<file path="config.mk">
export PLATFORM = ihp-sg13g2
export DESIGN_NAME = bin_to_bcd_seq_flat
export DESIGN_NICKNAME = d
export VERILOG_FILES = /design/src/rtl/bin_to_bcd_seq_if.sv /design/src/rtl/bin_to_bcd_seq.sv /design/src/flat_wrapper.sv
export SDC_FILE = /design/constraint.sdc
export NUM_CORES = 1
export LEC_CHECK = 0
export ABC_AREA = 1
export BUFFER_PORTS_ARGS = -buffer_cell sg13g2_buf_2
export CORE_AREA = 20 20 110 148
export DETAILED_ROUTE_END_ITERATION = 8
export DIE_AREA = 0 0 130 168
export GPL_TIMING_DRIVEN = 0
export PLACE_DENSITY = 0.71
export SLEW_MARGIN = 25
export SYNTH_ARGS = -nofsm -noshare
export SYNTH_HDL_FRONTEND = slang
export SYNTH_SLANG_ARGS = --single-unit
</file>
<file path="constraint.sdc">
create_clock -name Sys_CLK -period 1.3 [get_ports Sys_CLK]
set_clock_uncertainty 0.1 [all_clocks]
set_input_delay 0.26 -clock Sys_CLK [delete_from_list [all_inputs] [get_ports Sys_CLK]]
set_output_delay 0.26 -clock Sys_CLK [all_outputs]
set_load 0.03 [all_outputs]
</file>
<file path="src/rtl/bin_to_bcd_seq_if.sv">
// -----------------------------------------------------------------------------
// bin_to_bcd_seq_if
// Handshake/data bundle between a binary producer and the bin_to_bcd_seq
// converter.
//   Start     producer -> converter  conversion request (honoured when Busy=0)
//   Data_Bin  producer -> converter  unsigned binary operand, BIN_W bits
//   Busy      converter -> producer  conversion in progress
//   Done      converter -> producer  one-cycle pulse, result just updated
//   Data_BCD  converter -> producer  packed BCD, digit 0 in bits [3:0]
//   Overflow  converter -> producer  value did not fit in DIG digits
// -----------------------------------------------------------------------------
interface bin_to_bcd_seq_if #(
   parameter int BIN_W = 16,
   parameter int DIG   = 5
);
   logic               Start;
   logic [BIN_W-1:0]   Data_Bin;
   logic               Busy;
   logic               Done;
   logic [4*DIG-1:0]   Data_BCD;
   logic               Overflow;

   modport master (
      output Start,
      output Data_Bin,
      input  Busy,
      input  Done,
      input  Data_BCD,
      input  Overflow
   );

   modport slave (
      input  Start,
      input  Data_Bin,
      output Busy,
      output Done,
      output Data_BCD,
      output Overflow
   );
endinterface

</file>
<file path="src/rtl/bin_to_bcd_seq.sv">
// -----------------------------------------------------------------------------
// bin_to_bcd_seq
// Sequential binary-to-BCD converter (shift-and-add-3 / double dabble), one
// input bit per clock. Feeds the display driver with packed BCD digits.
//
// Ports:
//   Sys_CLK    in   system clock, rising edge
//   Sys_RST_N  in   asynchronous active-low reset
//   bcd_if     slave modport of bin_to_bcd_seq_if:
//                Start/Data_Bin in, Busy/Done/Data_BCD/Overflow out
//
// A conversion accepted at edge k completes (Done=1) after edge k+BIN_W.
// Data_BCD/Overflow hold between completions; an overflowing value is
// displayed as all nines.
// -----------------------------------------------------------------------------
module bin_to_bcd_seq #(
   parameter int BIN_W = 16,
   parameter int DIG   = 5
) (
   input logic            Sys_CLK,
   input logic            Sys_RST_N,
   bin_to_bcd_seq_if.slave bcd_if
);

   localparam int SCR_W = 4 * DIG;
   localparam int CNT_W = $clog2(BIN_W + 1);

   typedef enum logic {
      IDLE = 1'b0,
      CONV = 1'b1
   } state_t;

   // Digits >= 5 get +3 before the shift; max result is 12, so no digit
   // ever carries into its neighbour.
   function automatic logic [SCR_W-1:0] add3_digits(input logic [SCR_W-1:0] s);
      logic [SCR_W-1:0] r;
      r = s;
      for (int i = 0; i < DIG; i++) begin
         if (s[4*i +: 4] >= 4'd5) begin
            r[4*i +: 4] = s[4*i +: 4] + 4'd3;
         end
      end
      return r;
   endfunction

   // Display saturation: an out-of-range value shows as all nines.
   function automatic logic [SCR_W-1:0] sat_bcd(input logic [SCR_W-1:0] s,
                                                input logic             ovf);
      return ovf ? {DIG{4'h9}} : s;
   endfunction

   state_t             state_q, state_d;
   logic [BIN_W-1:0]   bin_q,   bin_d;
   logic [SCR_W-1:0]   scr_q,   scr_d;
   logic               flag_q,  flag_d;
   logic [CNT_W-1:0]   cnt_q,   cnt_d;
   logic               busy_q,  busy_d;
   logic               done_q,  done_d;
   logic [SCR_W-1:0]   bcd_q,   bcd_d;
   logic               ovf_q,   ovf_d;

   logic [SCR_W-1:0]         scr_adj;
   logic [SCR_W+BIN_W-1:0]   shifted;

   always_comb begin
      state_d = state_q;
      bin_d   = bin_q;
      scr_d   = scr_q;
      flag_d  = flag_q;
      cnt_d   = cnt_q;
      busy_d  = busy_q;
      done_d  = 1'b0;
      bcd_d   = bcd_q;
      ovf_d   = ovf_q;

      scr_adj = add3_digits(scr_q);
      shifted = {scr_adj, bin_q} << 1;

      case (state_q)
         IDLE: begin
            if (bcd_if.Start) begin
               bin_d   = bcd_if.Data_Bin;
               scr_d   = '0;
               flag_d  = 1'b0;
               cnt_d   = CNT_W'(BIN_W);
               state_d = CONV;
               busy_d  = 1'b1;
            end
         end
         CONV: begin
            bin_d  = shifted[BIN_W-1:0];
            scr_d  = shifted[SCR_W+BIN_W-1:BIN_W];
            // A one leaving the top digit means the value needs more digits.
            flag_d = flag_q | scr_adj[SCR_W-1];
            cnt_d  = cnt_q - CNT_W'(1);
            if (cnt_q == CNT_W'(1)) begin
               state_d = IDLE;
               busy_d  = 1'b0;
               done_d  = 1'b1;
               bcd_d   = sat_bcd(scr_d, flag_d);
               ovf_d   = flag_d;
            end
         end
         default: begin
            state_d = IDLE;
            busy_d  = 1'b0;
         end
      endcase
   end

   always_ff @(posedge Sys_CLK or negedge Sys_RST_N) begin
      if (!Sys_RST_N) begin
         state_q <= IDLE;
         bin_q   <= '0;
         scr_q   <= '0;
         flag_q  <= 1'b0;
         cnt_q   <= '0;
         busy_q  <= 1'b0;
         done_q  <= 1'b0;
         bcd_q   <= '0;
         ovf_q   <= 1'b0;
      end else begin
         state_q <= state_d;
         bin_q   <= bin_d;
         scr_q   <= scr_d;
         flag_q  <= flag_d;
         cnt_q   <= cnt_d;
         busy_q  <= busy_d;
         done_q  <= done_d;
         bcd_q   <= bcd_d;
         ovf_q   <= ovf_d;
      end
   end

   assign bcd_if.Busy     = busy_q;
   assign bcd_if.Done     = done_q;
   assign bcd_if.Data_BCD = bcd_q;
   assign bcd_if.Overflow = ovf_q;

endmodule

</file>
<file path="src/flat_wrapper.sv">
// flat-port wrapper written by rule: the top's interface ports become plain ports
module bin_to_bcd_seq_flat 
#(
   parameter int BIN_W = 16,
   parameter int DIG   = 5
)
  (Sys_CLK, Sys_RST_N, bcd_if_Start, bcd_if_Data_Bin, bcd_if_Busy, bcd_if_Done, bcd_if_Data_BCD, bcd_if_Overflow);
  bin_to_bcd_seq_if #(.BIN_W(BIN_W), .DIG(DIG)) bcd_if_i ();
  input logic Sys_CLK;
  input logic Sys_RST_N;
  input wire logic [$bits(bcd_if_i.Start)-1:0] bcd_if_Start;
  input wire logic [$bits(bcd_if_i.Data_Bin)-1:0] bcd_if_Data_Bin;
  output wire logic [$bits(bcd_if_i.Busy)-1:0] bcd_if_Busy;
  output wire logic [$bits(bcd_if_i.Done)-1:0] bcd_if_Done;
  output wire logic [$bits(bcd_if_i.Data_BCD)-1:0] bcd_if_Data_BCD;
  output wire logic [$bits(bcd_if_i.Overflow)-1:0] bcd_if_Overflow;
  assign bcd_if_i.Start = bcd_if_Start;
  assign bcd_if_i.Data_Bin = bcd_if_Data_Bin;
  assign bcd_if_Busy = bcd_if_i.Busy;
  assign bcd_if_Done = bcd_if_i.Done;
  assign bcd_if_Data_BCD = bcd_if_i.Data_BCD;
  assign bcd_if_Overflow = bcd_if_i.Overflow;
  bin_to_bcd_seq #(.BIN_W(BIN_W), .DIG(DIG)) u_core (.Sys_CLK(Sys_CLK), .Sys_RST_N(Sys_RST_N), .bcd_if(bcd_if_i));
endmodule
</file>
# [Word level (Yosys, flattened, before mapping)]
# Index checks and enable logic that the tools add are counted.
[totals] regBits=66 elab_cells=49
[op_classes] n_eq_ne=3 addsub=6 n_lt_le_gt_ge=5 n_mux=22 n_bitwise=2 n_reduce_logical=2
[op_table] operator="20-bit 2-to-1 mux" count=2
[op_table] operator="20-bit one-hot mux with 2 select lines" count=1
[op_table] operator="16-bit one-hot mux with 2 select lines" count=1
[op_table] operator="4-bit by 2-bit adder with 4-bit output (second input constant)" count=5
[op_table] operator="4-bit by 3-bit >= comparator with 1-bit output (second input constant)" count=5
[op_table] operator="4-bit 2-to-1 mux" count=5
[op_table] operator="16-bit 2-to-1 mux" count=1
[op_table] operator="5-bit one-hot mux with 2 select lines" count=1
[op_table] operator="1-bit 2-to-1 mux" count=7
[op_table] operator="1-bit one-hot mux with 2 select lines" count=3
[op_table] operator="5-bit by 1-bit equality test with 1-bit output (second input constant)" count=1
[op_table] operator="5-bit 2-to-1 mux" count=1
[op_table] operator="5-bit by 1-bit subtractor with 5-bit output (second input constant)" count=1
[op_table] operator="2-bit inequality test (second input constant)" count=2
[op_table] operator="2-bit AND reduction" count=2
[op_table] operator="1-bit inverter" count=1
[op_table] operator="1-bit OR" count=1

# [Depth between registers and ports, before layout]
# Gate-level depths: netlist (run 1).
[logic_depth] ltp_word=4 depth_mapped=9 mapped_depth_nobuf=9

# [Worst setup path before layout (run 1)]
# No wires, ideal clock.
[synth_path] path_type="reg2reg" from="register u_core.state_q" to="register u_core.bcd_q[10], in the netlist u_core.bcd_if.Data_BCD[10]" path_stages_with_launch=9 slack_ps=322 arrival_ps=761 period_less_slack_ps=978 t_required_ps=1083 setup_time_ps=117 path_cell_list="dfrbpq_1 -> inv_2 -> nor2_1 -> nand3b_1 -> buf_2 -> nor3_2 -> buf_2 -> nand2_1 -> nand2_1"
[synth_between] elab_chain_len=1
[synth_lines] element="from (decl)" line_no="bin_to_bcd_seq.sv:52" text="state_t state_q, state_d;"
[synth_lines] element="from (signal assigned)" line_no="bin_to_bcd_seq.sv:123" text="state_q <= state_d;"
[synth_lines] element="2-bit AND reduction (no line)"
[synth_lines] element="to (signal assigned)" line_no="bin_to_bcd_seq.sv:120" text="bcd_q <= '0;"
[synth_lines] element="to (signal assigned)" line_no="bin_to_bcd_seq.sv:130" text="bcd_q <= bcd_d;"
[synth_lines] element="to (decl)" line_no="bin_to_bcd_seq.sv:59" text="logic [SCR_W-1:0] bcd_q, bcd_d;"
# No other way between the ends.
# A chain may end at the register's enable or synchronous reset.

# [Worst setup path after layout (run 1)]
[layout_path] from="register u_core.state_q" to="register u_core.bin_q[14]"
[layout_between] elab_chain_len=2
[layout_lines] element="1-bit inverter" line_no="bin_to_bcd_seq.sv:79" text="case (state_q)"
[layout_lines] element="16-bit one-hot mux with 2 select lines / 2-bit inequality test (equally long branches)"
[layout_lines] element="to (signal assigned)" line_no="bin_to_bcd_seq.sv:124" text="bin_q <= bin_d;"
[layout_lines] element="to (decl)" line_no="bin_to_bcd_seq.sv:53" text="logic [BIN_W-1:0] bin_q, bin_d;"
# Parallel ways exist; a longest one is shown, timed or not.

==> flow_summary_export.csv, run 1 <==
group,metric,value,unit
drt,wl,10100,µm
pwr,p_leak,325,nW
yosys,yosys_warnings,1,
yosys,ys.flop_type,"dfrbpq_1",
yosys,synth_seq_cells,66,
yosys,synth.avg_cell_area,15.7,µm²
timing,fin_crit_sh,91.6,%
floorplan,initial_core_util,48.7,%
run,maxCapViolCount,0,
worst_setup_path,slowest_delay,190,ps
layout,fill_cells,626,
pwr,peakVddDrop,14.7,mV
yosys,syn-instance-count,348,
clock_tree,tritoncts,"built",
yosys,synth.top_cells.by_count,"142 x nand2_1, 66 x dfrbpq_1, 26 x inv_1",
clock_tree,cts_buffer_depth,2,
layout,nets,455,
floorplan,core_area,11200,µm²
global_route,grtUsageTotal,6.62,%
timing,holdWs,18.7,ps
placement,place.gp.congestion,0.514,
drt,drc,0,
clock_tree,path_clk_slew,30,ps
yosys,synth_cell_types,18,
clock_tree,cts-root-buf,"buf_4",
floorplan,die_x,130,µm
worst_setup_path,critical_path.cell_chain,"buf_2 -> buf_2 -> nor2_2 -> buf_2 -> buf_2 -> buf_2 -> nand2_1 -> nand3_1",
clock_tree,cts_made_buffers,17,
drt,firstDrtPassIters,4,
clock_tree,clkSinkCount,66,
worst_setup_path,rr_startpoint,"u_core.state_q",
placement,numPortBuffers,41,
outcome,status,"complete, but fails checks",
yosys,synthTopCellsByArea,"dfrbpq_1 59%, nand2_1 19%, o21ai_1 4.2%, nand3_1 3.5%, a21oi_1 2.7%",
pwr,total_power,0.00792,W
drt,viasPerCell,5.69,
drt,vias,2550,
layout,drive_gt1_share,17.2,%
worst_setup_path,critPathSlowestCell,"dfrbpq_1",
floorplan,n_tap_cell,0,
yosys,syn_nets,367,
layout,diodes,0,
outcome,violations,"fanout limit",
worst_setup_path,cp-startpoint,"u_core.state_q",
timing,hold_viol,0,
layout,area_delta_synth_final,20.0,%
worst_setup_path,endpoint_kind,"register",
hold_path,hp-class,"in -> reg",
timing,fmax,839,MHz
global_route,grt_pass1_wl,16100,µm
yosys,yosysTopAreaCellShare,59.2,%
worst_setup_path,crit_fanout,8,
timing,finalMaxSlewViolations,0,
floorplan,die_height,168,µm
worst_setup_path,path_class,"reg -> reg",
worst_setup_path,critPathMostFrequentCell,"buf_2",
yosys,seq_area_frac_synth,59.2,%
yosys,yosysTopAreaCell,"dfrbpq_1",
floorplan,ios,42,
floorplan,rows,33,
timing,slew_headroom,90.3,%
drt,ant_nets,0,
yosys,netlist_area,5460,µm²
floorplan,die-area,21800,µm²
clock_tree,clk_latency,330,ps
placement,post-dp-hpwl,7440,µm
timing,setup_violations,0,
drt,wire_per_inst,22.4,µm
drt,drt_iter0_markers,174,
timing,rsz0062_at_grt,"no",
global_route,antenna_found_initial,0,
hold_path,worstHoldStart,"bcd_if_Data_Bin[5]",
timing,drv_fanout,1,
pwr,cellPowerDensity,1210,nW/µm²
timing,tightest_slew,244,ps
timing,post-route-min-period,1190,ps
clock_tree,htreeDepth,4,
worst_setup_path,cp_data_required_time,1410,ps
global_route,grt_max_degree,17,
worst_setup_path,crit_arrival,1300,ps
global_route,grt-ovfl-total,0,
yosys,synth_most_common_cell,"nand2_1",
global_route,grt_pass1_vias,2566,
worst_setup_path,crit_path_start_kind,"register",
[final cells by class]
class	count	area [µm²]	area share, %
sequential	66	3230	49.4
multi-input combinational	242	1970	30.1
timing repair buffer	69	624	9.53
clock buffer	17	392	5.98
inverter	27	149	2.27
buffer	13	105	1.61
clock inverter	14	76.2	1.16
[routing by layer]
layer | routed length (µm) | up-vias | GRT usage, %
Metal1 | - | 1340 | -
Metal2 | 5330 | 1166 | 16.6
Metal3 | 4470 | 44 | 10.4
Metal4 | 257 | 0 | 0.392
Metal5 | 0 | - | 0
[critical path, delay by kind of cell, from the launching register on]
kind | cells | cell delay [ps]
buf+inv | 5 | 570
flops | 1 | 190
simple gates | 3 | 210
[timing repair]
action / in CTS / in global routing
setup buffers: 0 / 2
endpoints found under the hold margin: 1 / 1
gates resized for setup: 3 / 8
setup endpoints to repair: 8 / 35
hold buffers: 1 / 1
[cell families after synthesis]
| kind of cell | Yosys count | share of synthesized area (%) |
|---|---|---|
| buffers and inverters | 40 | 4.65 |
| AO/OA/AOI/OAI | 42 | 7.05 |
| flip-flops | 66 | 59.2 |
| XOR/XNOR | 8 | 2.13 |
| AND/OR/NAND/NOR | 192 | 26.9 |
[report_power, final]
part           total, W  internal [W]  switching (W)
Sequential      0.00423       0.00392       0.000309
Clock           0.00155      0.000958       0.000590
Combinational   0.00214      0.000797        0.00134
[flip-flops by register name, indices dropped and copies added (netlist names)]
signal / flops
u_core.bcd_if.Busy: 1
u_core.state_q: 1
u_core.bin_q: 16
u_core.bcd_if.Overflow: 1
u_core.flag_q: 1
u_core.cnt_q: 5
u_core.scr_q: 20
u_core.bcd_if.Done: 1
u_core.bcd_if.Data_BCD: 20
[worst paths after layout]
kind	endpoint	cells past startpoint	slack, ps
max	u_core.bin_q[14]	8	110
min in group asynchronous	u_core.state_q	3	290
min reg2reg	u_core.bcd_if.Data_BCD[10]	2	190
max reg2reg	u_core.bin_q[14]	8	110
max in group asynchronous	u_core.bcd_if.Data_BCD[18]	5	190
min	u_core.bin_q[5]	3	20
[cells in the final DEF (no fill, tap or decap)]
master,count
nand3b_1,1
nor3_1,2
nor2b_1,2
nand2b_1,3
nor2_1,17
inv_1,40
buf_8,16
a21o_1,1
dfrbpq_1,66
nand2_1,142
o21ai_1,25
buf_2,52
nand3_1,21
dlygate4sd3_1,2
nor2_2,3
a21oi_1,16
inv_2,1
nor3_2,1
xnor2_1,8
buf_1,25
buf_4,4
[through the flow]
| stage | util, % | cell area, µm² | instances | worst slack (ps) | setup TNS [ps] |
|---|---|---|---|---|---|
| global placement | 52.1 | 5830 | 389 | -131 | -7650 |
| floorplan | - | 5460 | 348 | 322 | 0 |
| CTS | 58.0 | 6490 | 445 | 23.3 | 0 |
| finish | 58.5 | 6550 | 448 | 109 | 0 |
| detailed placement | 53.6 | 6000 | 413 | -162 | -2990 |
| global route | 58.5 | 6550 | 448 | 8.52 | 0 |
No activity file was read; power rests on OpenSTA's default activity.
==> run 2, diff against run 1 <==
--- a/config.mk
+++ b/config.mk
@@ -7,12 +7,13 @@
 export LEC_CHECK = 0
 export ABC_AREA = 1
 export BUFFER_PORTS_ARGS = -buffer_cell sg13g2_buf_2
-export CORE_AREA = 20 20 110 148
+export CORE_AREA = 18 18 108 146
 export DETAILED_ROUTE_END_ITERATION = 8
-export DIE_AREA = 0 0 130 168
+export DIE_AREA = 0 0 126 164
 export GPL_TIMING_DRIVEN = 0
+export HOLD_SLACK_MARGIN = 0.15
 export PLACE_DENSITY = 0.71
-export SLEW_MARGIN = 25
+export SLEW_MARGIN = 10
 export SYNTH_ARGS = -nofsm -noshare
 export SYNTH_HDL_FRONTEND = slang
 export SYNTH_SLANG_ARGS = --single-unit
==> flow_summary_export.csv, run 2 (same netlist as run 1, synthesis figures left out) <==
group,metric,value,unit
outcome,status,"complete, but fails checks",
outcome,violations,"fanout limit",
layout,utilization,61.0,%
worst_setup_path,path_class,"in -> reg",
layout,layout_commonest_cell,"nand2_1",
clock_tree,path_clk_slew,30,ps
layout,diodes,0,
worst_setup_path,critPathMostFrequentCell,"dlygate4sd3_1",
placement,dp_cells,413,
layout,finalNonFillerCells,464,
worst_setup_path,crit_fanout,3,
timing,finalSetupTns,0,ps
drt,drt_iter0_markers,136,
timing,slew_headroom,89.8,%
worst_setup_path,crit_path_start_kind,"input pin",
floorplan,die-area,20700,µm²
worst_setup_path,slowest_delay,400,ps
layout,area_delta_synth_final,25.1,%
drt,viasPerCell,5.55,
timing,tightest_slew,255,ps
timing,finalMaxSlewViolations,0,
layout,fill_cells,585,
drt,ant_nets,0,
worst_setup_path,r2r_setup_slack,110,ps
placement,numPortBuffers,41,
worst_setup_path,reg2reg_depth,6,
drt,firstDrtPassIters,4,
timing,post-route-min-period,1200,ps
layout,regArea,3230,µm²
hold_path,hold_depth,2,
pwr,peakVddDrop,12.9,mV
global_route,grt_pass1_vias,2697,
global_route,grt_max_degree,17,
clock_tree,htreeDepth,4,
floorplan,die_height,164,µm
clock_tree,cts-root-buf,"buf_4",
timing,drv_fanout,1,
worst_setup_path,critical_path.cell_chain,"dlygate4sd3_1 -> buf_2 -> inv_1 -> nor2_2 -> nand2_1 -> dlygate4sd3_1 -> nand3_1",
clock_tree,cts_buffer_depth,2,
timing,fmax,836,MHz
floorplan,rows,33,
worst_setup_path,critPathSlowestCell,"dlygate4sd3_1",
layout,multiInputGateArea,1970,µm²
timing,rsz0062_at_grt,"no",
clock_tree,cts_made_buffers,17,
drt,drc,0,
worst_setup_path,endpoint_kind,"register",
drt,wl,10100,µm
global_route,grt-ovfl-total,0,
floorplan,die_x,126,µm
worst_setup_path,cp-endpoint,"u_core.bin_q[2]",
run,maxCapViolCount,0,
timing,setup_violations,0,
layout,final_cell_mix,"142 x nand2_1, 66 x dfrbpq_1, 51 x buf_2",
placement,place.gp.congestion,0.488,
floorplan,core_area,11200,µm²
worst_setup_path,crit_arrival,1310,ps
timing,fin_crit_sh,92.0,%
clock_tree,clk_latency,330,ps
hold_path,hp-class,"reg -> reg",
clock_tree,tritoncts,"built",
worst_setup_path,path_buf_inv,4,
worst_setup_path,cp_data_required_time,1420,ps
worst_setup_path,crit_family,"buffers and inverters",
layout,nets,471,
timing,holdWs,189,ps
global_route,grt_pass1_wl,16500,µm
worst_setup_path,worstReg2RegEnd,"u_core.bin_q[2]",
global_route,antenna_found_initial,0,
floorplan,ios,42,
clock_tree,clkSinkCount,66,
timing,hold_viol,0,
floorplan,initial_core_util,48.7,%
placement,post-dp-hpwl,7170,µm
drt,wire_per_inst,21.7,µm
worst_setup_path,path_depth,7,
floorplan,n_tap_cell,0,
drt,vias,2575,
timing,worst_slack,103,ps
pwr,p_leak,318,nW
worst_setup_path,rr_startpoint,"u_core.state_q",
global_route,grtUsageTotal,7.42,%
pwr,cellPowerDensity,1160,nW/µm²
placement,place_ws,-130,ps
layout,drive_gt1_share,16.6,%
worst_setup_path,cp-startpoint,"bcd_if_Start",
==> run 2: cell count changes in the layout (fill, tap and decap cells not counted), sizes merged <==
cell and change:
buf -1, dlygate4sd3 +17
==> run 2: worst min-delay path by stage <==
stage / startpoint / slack, ps / endpoint
global placement: u_core.cnt_q[4] / 180 / u_core.cnt_q[4]
global route: u_core.bcd_if.Data_BCD[18] / 210 / u_core.bcd_if.Data_BCD[18]
detailed placement: u_core.scr_q[4] / 180 / u_core.scr_q[4]
CTS: u_core.scr_q[4] / 190 / u_core.scr_q[4]
floorplan: u_core.cnt_q[4] / 160 / u_core.cnt_q[4]
finish: u_core.bcd_if.Data_BCD[17] / 190 / u_core.bcd_if.Data_BCD[17]
==> run 2: final cells by class <==
type	instances	area share (%)
Inverter	27	2.18
Timing Repair Buffer	85	13.2
Clock buffer	17	5.74
Buffer	13	1.54
Multi-Input combinational cell	242	28.9
Sequential cell	66	47.4
Clock inverter	14	1.12
==> run 2: repair_timing <==
item                       4_1_cts  5_1_grt
gates resized for setup          3        9
setup endpoints to repair       10       46
hold endpoints to repair        21        0
setup buffers                    0        1
hold buffers                    19        0
pin swaps                        0        1
==> run 2: where the power goes <==
group	internal [W]	switching, W
Sequential	0.00392	0.000300
Clock	0.000959	0.000590
Combinational	0.000830	0.00134
==> run 2: through the flow <==
step           power, W  instance area, µm²
3_3_place_gp    0.00624                5830
5_1_grt         0.00842                6830
2_1_floorplan   0.00568                5460
4_1_cts         0.00798                6790
3_5_place_dp    0.00636                6000
6_report        0.00794                6830
==> run 2: metal layers <==
metal / wire length (µm) / part of all wire [%] / GRT usage (%)
Metal4: 254 / 2.5 / 0.489
Metal5: 19 / 0.19 / 0
Metal2: 5450 / 54 / 19.2
Metal3: 4360 / 43 / 11.1
==> run 2: tightest hold or removal path, cell delays in order, from the launching register on <==
cell,delay [ps]
dfrbpq_1,170
nand2_1,40
nand2_1,40
==> run 3, diff against run 2 <==
--- a/config.mk
+++ b/config.mk
@@ -7,12 +7,12 @@
 export LEC_CHECK = 0
 export ABC_AREA = 1
 export BUFFER_PORTS_ARGS = -buffer_cell sg13g2_buf_2
-export CORE_AREA = 18 18 108 146
+export CORE_AREA = 17 17 112 152
 export DETAILED_ROUTE_END_ITERATION = 8
-export DIE_AREA = 0 0 126 164
+export DIE_AREA = 0 0 129 169
 export GPL_TIMING_DRIVEN = 0
 export HOLD_SLACK_MARGIN = 0.15
-export PLACE_DENSITY = 0.71
+export PLACE_DENSITY = 0.65
 export SLEW_MARGIN = 10
 export SYNTH_ARGS = -nofsm -noshare
 export SYNTH_HDL_FRONTEND = slang
==> flow_summary_export.csv, run 3 (same netlist as run 1, synthesis figures left out) <==
group,metric,value,unit
worst_setup_path,crit_arrival,1340,ps
drt,firstDrtPassIters,4,
layout,nets,470,
timing,rsz0062_at_grt,"no",
timing,drv_fanout,1,
timing,fmax,817,MHz
worst_setup_path,path_class,"reg -> reg",
worst_setup_path,endpoint_kind,"register",
pwr,peakVddDrop,40.4,mV
pwr,p_sw,0.00220,W
timing,slew_headroom,90.3,%
global_route,grt_max_degree,17,
pwr,p_leak,397,nW
drt,ant_nets,0,
layout,layout_commonest_cell,"nand2_1",
clock_tree,clk_latency,330,ps
floorplan,die_x,129,µm
clock_tree,htreeDepth,4,
drt,drt_iter0_markers,141,
clock_tree,cts_buffer_depth,2,
worst_setup_path,rr_startpoint,"u_core.state_q",
floorplan,ios,42,
global_route,grtUsageTotal,6.87,%
floorplan,rows,35,
placement,post-dp-hpwl,7100,µm
drt,viasPerCell,5.49,
timing,hold_viol,0,
drt,drc,0,
run,maxCapViolCount,0,
layout,final_area,6810,µm²
worst_setup_path,worstReg2RegEnd,"u_core.bin_q[3]",
pwr,power.share.combinational,27.1,%
global_route,antenna_found_initial,0,
layout,regArea,3230,µm²
drt,wl,9780,µm
layout,diodes,0,
timing,tightest_slew,243,ps
clock_tree,clkSinkCount,66,
worst_setup_path,cp-endpoint,"u_core.bin_q[3]",
pwr,cellPowerDensity,1160,nW/µm²
pwr,p_sw_share,27.8,%
layout,area_delta_synth_final,24.7,%
outcome,violations,"fanout limit",
layout,drive_gt1_share,16.6,%
clock_tree,path_clk_slew,30,ps
floorplan,initial_core_util,43.6,%
timing,finalSetupTns,0,ps
global_route,grt_pass1_vias,2676,
clock_tree,tritoncts,"built",
drt,vias,2543,
drt,wire_per_inst,21.1,µm
layout,multiInputGateArea,1970,µm²
floorplan,die_height,169,µm
timing,fin_crit_sh,94.1,%
layout,final_cell_mix,"142 x nand2_1, 66 x dfrbpq_1, 53 x buf_2",
hold_path,hp-class,"in -> async",
placement,place.gp.congestion,0.499,
placement,place_ws,-61.2,ps
worst_setup_path,reg2reg_depth,6,
floorplan,core_area,12500,µm²
worst_setup_path,crit_fanout,8,
timing,post-route-min-period,1220,ps
timing,worst_slack,76.5,ps
floorplan,die-area,21800,µm²
clock_tree,cts_made_buffers,17,
timing,setup_violations,0,
pwr,seqPwrFrac,53.4,%
global_route,grt_pass1_wl,16300,µm
worst_setup_path,r2r_setup_slack,80,ps
pwr,p_int,0.00571,W
outcome,status,"complete, but fails checks",
worst_setup_path,cp-startpoint,"u_core.state_q",
floorplan,n_tap_cell,0,
pwr,power.share.clock,19.5,%
layout,fill_cells,710,
clock_tree,cts-root-buf,"buf_4",
worst_setup_path,cp_data_required_time,1420,ps
timing,finalMaxSlewViolations,0,
global_route,grt-ovfl-total,0,
layout,utilization,54.4,%
worst_setup_path,crit_path_start_kind,"register",
placement,numPortBuffers,41,
placement,place_area,6000,µm²
-- run 3: cell count changes in the layout (fill, tap and decap cells not counted), sizes merged --
cell  change
buf       -1
-- run 3: how the worst min path moves through the flow --
stage / slack [ps] / start / cells past startpoint / end
floorplan: 160 / u_core.cnt_q[4] / 1 / u_core.cnt_q[4]
global placement: 170 / u_core.cnt_q[4] / 1 / u_core.cnt_q[4]
detailed placement: 180 / u_core.bcd_if.Data_BCD[6] / 2 / u_core.bcd_if.Data_BCD[6]
CTS: 180 / Sys_RST_N / 2 / u_core.scr_q[0]
global route: 170 / Sys_RST_N / 2 / u_core.scr_q[7]
finish: 170 / Sys_RST_N / 2 / u_core.scr_q[7]
-- run 3: per-stage QoR --
step,std cells,power [W],hold slack [ps]
floorplan,348,0.00568,163
global placement,389,0.00626,174
detailed placement,412,0.00635,182
CTS,462,0.00796,180
global route,463,0.00841,172
finish,463,0.00791,174
-- run 3: area by class of cell --
type | count | area share (%)
Clock inverter | 14 | 1.12
Sequential cell | 66 | 47.5
Buffer | 13 | 1.55
Timing Repair Buffer | 84 | 13.0
Multi-Input combinational cell | 242 | 28.9
Inverter | 27 | 2.19
Clock buffer | 17 | 5.76
-- run 3: what timing repair did --
action,CTS,global route
resized for setup,2,8
hold buffers,19,0
setup endpoints to repair,8,45
setup buffers,0,1
hold endpoints to repair,18,0
pin swaps,0,0
-- run 3: metal layers --
metal	vias to the layer above	share of wire, %	wire length [µm]	track usage (%)
Metal3	49	45	4410	11.2
Metal5	-	0	0	0
Metal2	1123	52	5110	16.8
Metal4	0	2.7	266	0
Metal1	1371	-	-	-
-- run 3: critical path, cell delays in order, from the launching register on --
cell and delay (ps):
dfrbpq_1 200, buf_2 90, buf_2 120, nor2_2 100, nand2_1 60, dlygate4sd3_1 390
nand3_1 40
-- run 3: power groups by stage --
stage	combinational [W]	clock, W	sequential [W]
2_1_floorplan	0.00126	0	0.00443
3_3_place_gp	0.00201	0	0.00425
3_5_place_dp	0.00210	0	0.00425
4_1_cts	0.00215	0.00157	0.00424
5_1_grt	0.00242	0.00169	0.00430
6_report	0.00214	0.00154	0.00423
